$ cat config.mk
export PLATFORM = asap7
export DESIGN_NAME = pack_bit
export DESIGN_NICKNAME = d
export VERILOG_FILES = /design/src/rtl/pack_bit_pkg.sv /design/src/rtl/pack_bit_out_reg.sv /design/src/rtl/pack_bit.sv
export SDC_FILE = /design/constraint.sdc
export NUM_CORES = 1
export LEC_CHECK = 0
export BUFFER_PORTS_ARGS = -buffer_cell BUFx2_ASAP7_75t_R
export CORE_MARGIN = 0.5
export CORE_UTILIZATION = 42
export CORNER = BC
export DETAILED_ROUTE_END_ITERATION = 8
export SYNTH_ARGS = -nofsm -noshare
export SYNTH_HDL_FRONTEND = slang
export SYNTH_HIERARCHICAL = 1
export SYNTH_MINIMUM_KEEP_SIZE = 0
export SYNTH_SLANG_ARGS = --single-unit
$ cat constraint.sdc
# times in ps, capacitances in fF
create_clock -name clk -period 230 [get_ports clk]
set_input_delay 11.5 -clock clk [delete_from_list [all_inputs] [get_ports clk]]
set_output_delay 11.5 -clock clk [all_outputs]
set_load 1 [all_outputs]
$ cat src/rtl/pack_bit_pkg.sv
// pack_bit_pkg: shared widths for the 2-bit symbol to 16-bit word packer.
package pack_bit_pkg;

  localparam int DEF_DATA_W = 16;
  localparam int DEF_SYM_W  = 2;
  localparam int PAIRS      = DEF_DATA_W / DEF_SYM_W;
  localparam int CNT_W      = $clog2(PAIRS);
  localparam int LEN_W      = 4;

endpackage

$ cat src/rtl/pack_bit_out_reg.sv
// pack_bit_out_reg: single-entry output holding register with valid/ready.
// Holds one word plus its pair count; o_free says a new word may load now.
module pack_bit_out_reg
  import pack_bit_pkg::*;
#(
  parameter int DATA_W = DEF_DATA_W
) (
  input  logic              clk,
  input  logic              rst,
  input  logic              i_load,
  input  logic [DATA_W-1:0] i_data,
  input  logic [LEN_W-1:0]  i_len,
  input  logic              i_ready,
  output logic              o_valid,
  output logic [DATA_W-1:0] o_data,
  output logic [LEN_W-1:0]  o_len,
  output logic              o_free
);

  // Register is free when empty or being drained this cycle.
  assign o_free = !o_valid || i_ready;

  // Load a new word, or drop valid once the consumer takes the current one.
  always_ff @(posedge clk) begin
    if (rst) begin
      o_valid <= 1'b0;
      o_data  <= '0;
      o_len   <= '0;
    end else if (i_load) begin
      o_valid <= 1'b1;
      o_data  <= i_data;
      o_len   <= i_len;
    end else if (i_ready) begin
      o_valid <= 1'b0;
    end
  end

endmodule

$ cat src/rtl/pack_bit.sv
// pack_bit: packs 2-bit symbols MSB-first into 16-bit words.
// Optional partial-word flush is enabled by defining PACK_BIT_FLUSH_EN;
// without it i_flush is ignored and only full words are emitted.
module pack_bit
  import pack_bit_pkg::*;
#(
  parameter int DATA_W = DEF_DATA_W,
  parameter int SYM_W  = DEF_SYM_W
) (
  input  logic              clk,
  input  logic              rst,
  input  logic              i_valid,
  input  logic [SYM_W-1:0]  i_rx,
  output logic              o_ready,
  input  logic              i_flush,
  output logic              o_valid,
  output logic [DATA_W-1:0] o_data,
  output logic [LEN_W-1:0]  o_len,
  input  logic              i_ready
);

  localparam int NP  = DATA_W / SYM_W;
  localparam int CW  = $clog2(NP);
  localparam int AW  = DATA_W - SYM_W;

  logic [AW-1:0]     r_asm;
  logic [CW-1:0]     r_cnt;

  logic              w_free;
  logic              w_last;
  logic              w_acc;
  logic              w_pend_blk;
  logic [AW-1:0]     w_asm_app;
  logic [CW-1:0]     w_cnt_app;
  logic [AW-1:0]     w_asm_n;
  logic [CW-1:0]     w_cnt_n;
  logic              w_load;
  logic [DATA_W-1:0] w_ld_data;
  logic [LEN_W-1:0]  w_ld_len;
  logic [DATA_W-1:0] w_left;

  // Seven pairs already held: the next pair completes a word.
  assign w_last = (r_cnt == CW'(NP - 1));

`ifdef PACK_BIT_FLUSH_EN
  logic r_flush_pend;
  logic w_pend_n;
  assign w_pend_blk = r_flush_pend;
`else
  logic w_unused_flush;
  assign w_unused_flush = i_flush;
  assign w_pend_blk     = 1'b0;
`endif

  // Stall only the completing pair when the output cannot take its word,
  // and stall everything while a flush waits for the output register.
  assign o_ready = !(w_last && o_valid && !i_ready) && !w_pend_blk;
  assign w_acc   = i_valid && o_ready;

  // Append, word completion and flush decisions for the next cycle.
  always_comb begin
    w_asm_app = r_asm;
    w_cnt_app = r_cnt;
    w_asm_n   = r_asm;
    w_cnt_n   = r_cnt;
    w_load    = 1'b0;
    w_ld_data = '0;
    w_ld_len  = '0;
    w_left    = '0;
`ifdef PACK_BIT_FLUSH_EN
    w_pend_n  = r_flush_pend;
`endif
    if (w_acc && w_last) begin
      // Completing pair: emit the full word; a coincident flush is consumed.
      w_load    = 1'b1;
      w_ld_data = {r_asm, i_rx};
      w_ld_len  = LEN_W'(NP);
      w_asm_n   = '0;
      w_cnt_n   = '0;
`ifdef PACK_BIT_FLUSH_EN
      w_pend_n  = 1'b0;
`endif
    end else begin
      if (w_acc) begin
        w_asm_app = {r_asm[AW-SYM_W-1:0], i_rx};
        w_cnt_app = r_cnt + CW'(1);
      end
      w_asm_n = w_asm_app;
      w_cnt_n = w_cnt_app;
`ifdef PACK_BIT_FLUSH_EN
      // Flush sees the pair appended this cycle; empty assembly is ignored.
      if ((i_flush || r_flush_pend) && (w_cnt_app != '0)) begin
        if (w_free) begin
          w_left    = {w_asm_app, {SYM_W{1'b0}}};
          w_load    = 1'b1;
          w_ld_data = w_left << (SYM_W * (NP - 1 - int'(w_cnt_app)));
          w_ld_len  = LEN_W'(w_cnt_app);
          w_asm_n   = '0;
          w_cnt_n   = '0;
          w_pend_n  = 1'b0;
        end else begin
          w_pend_n  = 1'b1;
        end
      end
`endif
    end
  end

  // Assembly register, pair count and pending-flush state.
  always_ff @(posedge clk) begin
    if (rst) begin
      r_asm <= '0;
      r_cnt <= '0;
`ifdef PACK_BIT_FLUSH_EN
      r_flush_pend <= 1'b0;
`endif
    end else begin
      r_asm <= w_asm_n;
      r_cnt <= w_cnt_n;
`ifdef PACK_BIT_FLUSH_EN
      r_flush_pend <= w_pend_n;
`endif
    end
  end

  pack_bit_out_reg #(
    .DATA_W (DATA_W)
  ) u_out_reg (
    .clk     (clk),
    .rst     (rst),
    .i_load  (w_load),
    .i_data  (w_ld_data),
    .i_len   (w_ld_len),
    .i_ready (i_ready),
    .o_valid (o_valid),
    .o_data  (o_data),
    .o_len   (o_len),
    .o_free  (w_free)
  );

endmodule
Yosys cells after proc, flatten, opt, wreduce, memory -nomap -nowiden
Index checks and enable logic that the tools add are counted.
Cells by class
  $add $sub $neg: 1
  equal/unequal tests: 1
  reductions and logical operators: 8
  muxes and demuxes: 5
Operators with widths (number)
  two-way mux 16 bit: 1
  logical AND 1 bit: 4
  two-way mux 4 bit: 1
  adder 3 x 1 -> 3 bit (second input constant): 1
  equality test 3 bit (second input constant): 1
  two-way mux 1 bit: 3
  logical NOT 1 bit: 2
  nonzero test 2 bit: 1
  OR reduction 2 bit: 1
Storage, ports and cells
  output and inout port bits: 22
  flip-flop bits (word level): 38

Logic depth before layout (Yosys ltp)
Gate-level depths: netlist (run 1).
  depth in word-level cells: 8
  gate-level depth with buffers: 7
  mapped depth without buffers: 6

Hierarchy
Netlist (run 1), hierarchy kept.
By module, submodules not included
  pack_bit: area each 16.038 um2, times used 1, cells each 124, sequential area each 4.957 um2
  pack_bit_out_reg: area each 13.603 um2, times used 1, cells each 112, sequential area each 6.124 um2

Worst setup path after synthesis (run 1)
Ideal clock, no wire load.
  path kind: reg-to-reg
  from: register r_cnt[1]
  to: register u_out_reg.o_data[10]
  slack: 40.9 ps
  path buffers: 1
  clock period less this slack: 189.1 ps
  library setup time: 15.1 ps
  data required time: 214.9 ps
  arrival: 174.1 ps
  stages on the path, launching flop included: 7
  cells stage by stage: DFFHQNx1 OR3x2 AO211x2 INVx2 BUFx6f AND2x2 OA21x2
Between the ends
  longest elaborated chain between the ends: 7
RTL lines
  from (decl): RTL line pack_bit.sv:27  | logic [CW-1:0] r_cnt;
  from (signal assigned): RTL line pack_bit.sv:119  | r_cnt <= w_cnt_n;
  equality test 3 bit *: RTL line pack_bit.sv:43  | assign w_last = (r_cnt == CW'(NP - 1));
  logical AND 1 bit (2 in series): RTL line pack_bit.sv:57  | assign o_ready = !(w_last && o_valid && !i_ready) && !w_pend_blk;
  logical NOT 1 bit: RTL line pack_bit.sv:57
  logical AND 1 bit: RTL line pack_bit.sv:58  | assign w_acc = i_valid && o_ready;
  logical AND 1 bit *: RTL line pack_bit.sv:73  | if (w_acc && w_last) begin
  two-way mux 1 bit *: RTL line pack_bit.sv:73
  net w_load: RTL line pack_bit.sv:37  | logic w_load;
  to (signal assigned): RTL line pack_bit_out_reg.sv:31  | o_data <= i_data;
  to (decl): RTL line pack_bit_out_reg.sv:15  | output logic [DATA_W-1:0] o_data,
Mark *: on every way through the listed nets, which the timed path passes. The rest lies on a longest branch.
A chain may end at the register's enable or synchronous reset.

Final worst setup path (run 1)
  from: register u_out_reg.o_valid
  to: output port o_ready
Between the ends
  longest elaborated chain between the ends: 3
RTL lines
  from (decl): RTL line pack_bit_out_reg.sv:14  | output logic o_valid,
  from (signal assigned): RTL line pack_bit_out_reg.sv:26  | o_valid <= 1'b0;
  from (signal assigned): RTL line pack_bit_out_reg.sv:30  | o_valid <= 1'b1;
  from (signal assigned): RTL line pack_bit_out_reg.sv:34  | o_valid <= 1'b0;
  logical AND 1 bit (2 in series): RTL line pack_bit.sv:57
  logical NOT 1 bit: RTL line pack_bit.sv:57
  to (decl): RTL line pack_bit.sv:14  | output logic o_ready,
No other way between the ends.

==> results of run 1 <==
critical path: cells and delay by family (launching register included):
kind,cells,cell delay [ps]
buffers and inverters,3,68
and+or+nand+nor,1,45
DFF,1,41
worst min-delay path by stage:
| stage | start | to | slack, ps |
|---|---|---|---|
| 2_1_floorplan | rst | u_out_reg/o_valid | 6 |
| 4_1_cts | rst | u_out_reg/o_valid | 3 |
| 3_3_place_gp | i_rx[0] | r_asm[0] | 40 |
| 5_1_grt | rst | u_out_reg/o_valid | 3 |
| 6_report | rst | u_out_reg/o_valid | 3 |
| 3_5_place_dp | i_rx[1] | r_asm[1] | 40 |
metrics by stage:
stage | hold slack [ps] | util
2_1_floorplan | 6.234 | -
6_report | 3.223 | 0.4963
4_1_cts | 2.597 | 0.4963
3_5_place_dp | 40.13 | 0.4818
5_1_grt | 3.088 | 0.4963
3_3_place_gp | 39.70 | 0.4818
sequential cells by signal, indices dropped and copies added, names as in the netlist:
| name | count |
|---|---|
| u_out_reg/o_data | 16 |
| u_out_reg/o_len | 4 |
| r_cnt | 3 |
| u_out_reg/o_valid | 1 |
| r_asm | 14 |
where the power goes:
part,internal (uW),switching (uW)
clock,88.1,82.4
combinational,8.74,17.8
sequential,251,2.43
layout by cell type (no fill, tap or decap):
| master | netlist | routed |
|---|---|---|
| AOI21x1 | 1 | 1 |
| TIELOx1 | 1 | 3 |
| BUFx3 | 1 | 8 |
| AND2x2 | 25 | 25 |
| NOR2x1 | 35 | 35 |
| INVx1 | 30 | 30 |
| OR3x4 | 1 | 1 |
| AND4x1 | 2 | 2 |
| DFFHQNx1 | 38 | 38 |
| OA211x2 | 1 | 1 |
| OAI21x1 | 1 | 1 |
| NOR3x1 | 1 | 1 |
| AND3x1 | 1 | 1 |
| BUFx2 | 12 | 34 |
| OA21x2 | 20 | 20 |
| INVx2 | 1 | 1 |
| OR3x1 | 13 | 13 |
| OR5x1 | 12 | 12 |
| AO221x1 | 2 | 2 |
| AO211x2 | 1 | 1 |
| AOI211x1 | 2 | 2 |
| OR3x2 | 1 | 1 |
| AND4x2 | 2 | 2 |
| OR2x2 | 1 | 1 |
| OR4x1 | 13 | 13 |
| BUFx12 | 0 | 2 |
| BUFx6f | 6 | 1 |
| NAND3x1 | 12 | 12 |
cell families (layout without fill, tap and decap cells):
kind of cell           Yosys count  after routing  share of synthesized area
other                            1              3                   0.001476
buffers and inverters           50             76                     0.1082
DFF                             38             38                     0.3738
and+or+nand+nor                119            119                     0.4063
AOI/OAI and AO/OA               28             28                     0.1102
layer usage:
layer  wire (um)  share of wire  up-vias
M6             0              0        0
M3           202           0.44       71
M1             -              -      843
M5            12          0.026        0
M7             0              0        -
M2           209           0.46     1008
M4            33          0.072       15
cells in the mapped netlist:
cell type	number	area, um^2
OR2x2	1	0.08748
AND3x1	1	0.08748
BUFx2	12	0.8748
AOI21x1	1	0.1166
AO211x2	1	0.2333
NOR2x1	35	3.062
AOI211x1	2	0.3499
BUFx3	1	0.08748
DFFHQNx1	38	11.08
INVx1	30	1.312
OR3x2	1	0.1021
NOR3x1	1	0.1604
OR4x1	13	1.327
OA21x2	20	2.041
INVx2	1	0.05832
OR3x4	1	0.1312
BUFx6f	6	0.8748
OR3x1	13	1.137
AND2x2	25	2.187
OAI21x1	1	0.1166
NAND3x1	12	1.925
AND4x2	2	0.2333
AO221x1	2	0.2916
OR5x1	12	1.400
AND4x1	2	0.2041
TIELOx1	1	0.04374
OA211x2	1	0.1166
layout make-up:
cell class	count	area, um^2
fill	395	33.93
multi-input combinational	147	15.31
sequential	38	11.08
timing repair buffer	38	2.960
tap	60	1.750
inverter	31	1.371
clock buffer	7	0.8311
tie	3	0.1312
==> flow_summary_export.csv, run 1 <==
group,metric,value,unit
min_path,hold_class,"in2reg",
layout,layoutNonFillerInstCount,324,
detailed_routing,wl,457,um
setup_path,rrSetupSlack,40,ps
detailed_routing,ant_nets,0,
setup_path,crit_path_max_incr_delay,45,ps
global_routing,m3_usage,0.1185,
sta,slew_headroom,0.6666,
power_and_ir_drop,p_leak,0.02017,uW
clock_tree,postCtsSetupBuffers,0,
global_routing,grt_max_degree,30,
sta,setup_viol,0,
detailed_routing,drc,0,
setup_path,cp_slowest_cell,"OR3x4",
sta,slew_viol_final,0,
detailed_routing,drt_pass1_iterations,4,
sta,rsz0062_at_grt,"false",
setup_path,r2r-end,"u_out_reg/o_len[3]",
detailed_routing,avgRoutedWirePerCell,1.410,um
global_routing,grt-ovfl-total,0,
setup_path,endpoint_kind,"output port",
floorplanning,coreArea,67.36,um^2
layout,synthToLayoutAreaGrowth,12.79,%
global_routing,grt_pass1_vias,1721,
floorplanning,num_rows,30,
sta,hold_viol_final,0,
setup_path,arrival,193,ps
power_and_ir_drop,p_per_area,13460,nW/um^2
min_path,hold_depth,2,
setup_path,critPathCapture,"o_ready",
placement,io_buffers,27,
placement,dpl_cell_area,32.46,um^2
sta,timing.fmax,4878,MHz
layout,stdcell_area,33.43,um^2
floorplanning,dieArea,88.36,um^2
power_and_ir_drop,peakVddDrop,4.639,mV
setup_path,critPathMostFrequentCell,"INVx1",
synthesis,synth_cells,236,
floorplanning,die_h,9.400,um
synthesis,ys_seq_elements,38,
clock_tree,ctsHoldBuffers,2,
setup_path,critPathRequiredTime,219,ps
placement,gp_congestion,0.4961,
synthesis,synthesis.area,29.64,um^2
synthesis,yosysUniqueCellTypes,27,
synthesis,syn_area_per_cell,0.1256,um^2
detailed_routing,first_iter_violations,23,
global_routing,grt_util_all_layers,0.06751,
sta,setup_tns,0,ps
sta,worst_pin_slew,106.7,ps
clock_tree,clkSlewWorstSetupHoldPaths,25,ps
placement,hpwl,303.7,um
global_routing,grt_first_pass_wirelength,763,um
clock_tree,cts_root_buf,"BUFx2",
setup_path,critical_path.max_fanout,14,
clock_tree,clk_latency,38,ps
layout,finalNetCount,271,
power_and_ir_drop,finalPower,450.1,uW
clock_tree,cts.sinks,38,
detailed_routing,vias,1937,
layout,antennaDiodeCount,0,
setup_path,r2r_cells,6,
detailed_routing,vias_per_cell,5.978,
setup_path,cp_cell_sequence,"INVx1 > INVx1 > OR3x4 > BUFx2",
global_routing,busiest_layer,"M2",
synthesis,yosysSeqAreaShare,0.3738,
status,status,"finished clean",
placement,dp_cells,315,
setup_path,critPathLaunchType,"register",
clock_tree,numCtsBuffers,5,
clock_tree,cts_buffer_depth,2,
setup_path,r2r-start,"r_cnt[2]",
global_routing,grtUsagem2,0.1668,
sta,timing.final.ws_setup,25.01,ps
clock_tree,cts_resized,0,
synthesis,yosys_warnings,33,
setup_path,critPathLaunch,"u_out_reg/o_valid",
floorplanning,start_util,0.4400,
layout,drive_gt1_frac,0.3712,
global_routing,grtUsagem4,0.02288,
sta,finalClockSkew,3.152,ps
placement,place_ws,39.83,ps
sta,fin_crit_sh,0.8912,
setup_path,criticalPathCategory,"reg2out",
floorplanning,pin_count,29,
sta,period_minus_slack,205.0,ps
floorplanning,die_w,9.400,um
clock_tree,cts_tree,"done",
flow_run,maxCapViolCount,0,
clock_tree,htree_levels,2,
(Power assumes the default switching activity.)
==> inputs of run 2 (changes only) <==
- ABC_AREA: unset -> 1
- CORE_ASPECT_RATIO: unset -> 2
- SETUP_SLACK_MARGIN: unset -> 10.0
==> flow_summary_export.csv, run 2 <==
group,metric,value,unit
status,status,"finished clean",
sta,timing.final.ws_setup,31.64,ps
clock_tree,htree_levels,2,
global_routing,grt_first_pass_wirelength,738,um
setup_path,criticalPathCategory,"reg2reg",
synthesis,yosys-top-cells-count,"NOR2x2 (39), DFFHQNx1 (38), NAND2x1 (35)",
detailed_routing,first_iter_violations,21,
setup_path,critPathLaunchType,"register",
sta,period_minus_slack,198.4,ps
detailed_routing,vias,1755,
layout,layout_commonest_cell,"NOR2x2",
sta,slew_headroom,0.6699,
synthesis,ys_seq_elements,38,
min_path,min_from,"i_rx[1]",
floorplanning,pin_count,29,
sta,slew_viol_final,0,
global_routing,grt_max_degree,22,
synthesis,async_flop_share,0,
layout,regArea,11.10,um^2
placement,place_ws,35.09,ps
synthesis,synth_most_common_cell,"NOR2x2",
synthesis,synth-xor-area-share,0.005041,
clock_tree,clkSlewWorstSetupHoldPaths,17,ps
sta,worst_pin_slew,105.6,ps
synthesis,synth_comb_area_leader,"simple AND/OR/NAND/NOR gates",
detailed_routing,vias_per_cell,4.821,
setup_path,rrSetupSlack,32,ps
global_routing,grt-ovfl-total,0,
placement,gp_congestion,0.4758,
placement,io_buffers,27,
setup_path,critPathLaunch,"r_cnt[1]",
detailed_routing,drc,0,
clock_tree,numCtsBuffers,5,
min_path,hold_class,"in2reg",
synthesis,yosysSeqAreaShare,0.3483,
layout,top_register,"u_out_reg/o_data",
detailed_routing,wl,410,um
synthesis,synthFlopType,"DFFHQNx1",
synthesis,synth_top_cell_area_share,0.3483,
detailed_routing,ant_nets,0,
detailed_routing,drt-m2-wl,145,um
synthesis,ys_top_cells_by_area,"DFFHQNx1 (35%), NOR2x2 (18%), NAND2x1 (9.6%), OAI21x1 (8.1%), AOI21x1 (7.0%)",
detailed_routing,avgRoutedWirePerCell,1.126,um
detailed_routing,wl_m4,13,um
sta,fin_crit_sh,0.8624,
min_path,hold_depth,4,
global_routing,grt_pass1_vias,1775,
synthesis,synth-compound-area-share,0.1503,
clock_tree,postCtsSetupBuffers,0,
clock_tree,clk_latency,42,ps
layout,final_cell_mix,"NOR2x2 (39), DFFHQNx1 (37), NAND2x1 (35), INVx1 (33), BUFx2 (33)",
setup_path,critPathCapture,"r_asm[4]",
synthesis,yosys.area.top_type,"DFFHQNx1",
synthesis,synth-adder-area-share,0,
power_and_ir_drop,p_leak,0.02110,uW
floorplanning,die_w,7.154,um
floorplanning,start_util,0.4291,
setup_path,cp_cell_sequence,"NOR3x2 > NAND3x2 > BUFx3 > NAND2x2 > AOI21x1",
layout,largest_reg_flops,16,
placement,dp_cells,350,
power_and_ir_drop,peakVddDrop,2.842,mV
setup_path,crit_path_max_incr_delay,55,ps
synthesis,yosys_warnings,33,
layout,fillers,422,
sta,setup_tns,0,ps
power_and_ir_drop,p_per_area,12570,nW/um^2
sta,setup_viol,0,
sta,finalClockSkew,2.072,ps
sta,rsz0062_at_grt,"false",
detailed_routing,drt_pass1_iterations,2,
sta,hold_viol_final,0,
layout,drive_gt1_frac,0.3869,
clock_tree,cts.sinks,38,
synthesis,synth_cells,237,
setup_path,r2r-end,"r_asm[4]",
floorplanning,num_rows,45,
synthesis,yosysUniqueCellTypes,20,
floorplanning,die_h,13.31,um
floorplanning,coreArea,74.14,um^2
synthesis,syn_area_per_cell,0.1342,um^2
setup_path,arrival,228,ps
layout,multiInputGateArea,16.37,um^2
synthesis,synthSimpleGateAreaFrac,0.3593,
clock_tree,cts_tree,"done",
setup_path,r2r-start,"r_cnt[1]",
placement,hpwl,307.2,um
clock_tree,cts_root_buf,"BUFx4",
sta,timing.fmax,5041,MHz
synthesis,synthesis.area,31.81,um^2
flow_run,maxCapViolCount,0,
setup_path,r2r_cells,5,
layout,antennaDiodeCount,0,
global_routing,grt_util_all_layers,0.06297,
layout,finalNetCount,280,
setup_path,critical_path.max_fanout,17,
floorplanning,dieArea,95.21,um^2
detailed_routing,m3_length,228,um
layout,reg_top3,"u_out_reg/o_data: 16 flops, r_asm: 14 flops, u_out_reg/o_len: 4 flops",
clock_tree,cts_buffer_depth,2,
layout,layoutNonFillerInstCount,364,
setup_path,endpoint_kind,"register",
setup_path,cp_slowest_cell,"DFFHQNx2",
setup_path,critPathRequiredTime,259,ps
layout,synthToLayoutAreaGrowth,14.11,%
-- run 2: per-stage QoR --
stage               instance area (um^2)  power [uW]    util  hold slack, ps
floorplan                          31.93       293.8       -           6.234
global placement                   35.01       295.3  0.4722           22.43
detailed placement                 35.01       295.4  0.4722           22.69
CTS                                36.30       460.8  0.4897         0.09798
global route                       36.30       469.5  0.4897          0.2246
finish                             36.30       456.4  0.4897          0.7462
-- run 2: what timing repair did --
item,in CTS,in global routing
gates resized for setup,0,0
hold endpoints to repair,3,0
hold buffers,6,0
-- run 2: worst max-delay path, delay by kind of cell, from the launching register on --
kind / cells / cell delay [ps]
AOI/OAI and AO/OA: 1 / 18
buffers and inverters: 1 / 30
DFF: 1 / 55
and+or+nand+nor: 3 / 75
-- run 2: cells by family (layout without fill, tap and decap cells) --
| group | after synthesis | in the layout |
|---|---|---|
| compound gates | 41 | 41 |
| xor+xnor | 1 | 1 |
| buf+inv | 58 | 93 |
| flops | 38 | 38 |
| other cells | 1 | 3 |
| simple gates | 98 | 98 |
-- run 2: layout make-up --
class,count,area share
well taps,90,0.07229
repair buffers,39,0.08072
inverters,46,0.06305
flip-flops and latches,38,0.3056
clock buffers,8,0.02369
multi-input cells,140,0.4510
tie cells,3,0.003614
-- run 2: layer usage --
| metal | vias to the layer above | GRT usage | share of wire |
|---|---|---|---|
| M1 | 761 | - | - |
| M2 | 927 | 0.1184 | 0.35 |
| M3 | 41 | 0.1349 | 0.56 |
| M4 | 26 | 0.01526 | 0.032 |
| M5 | 0 | 0.03649 | 0.054 |
| M6 | 0 | 0 | 0 |
| M7 | - | 0 | 0 |
-- run 2: power by group --
part	switching [uW]	total (uW)	leakage [uW]	internal, uW
Sequential	3.00	254	0.00630	251
Combinational	23.3	33.3	0.0142	9.98
Clock	85.3	169	0.000641	83.4
Total	112	456	0.0211	345
-- run 2: worst min-delay path by stage --
stage	to	slack, ps
after global routing	r_asm[1]	0.2
after floorplan	u_out_reg/o_valid	6
after detailed placement	u_out_reg/o_valid	23
after CTS	r_asm[1]	0.1
after global placement	u_out_reg/o_valid	22
final	r_asm[1]	0.7
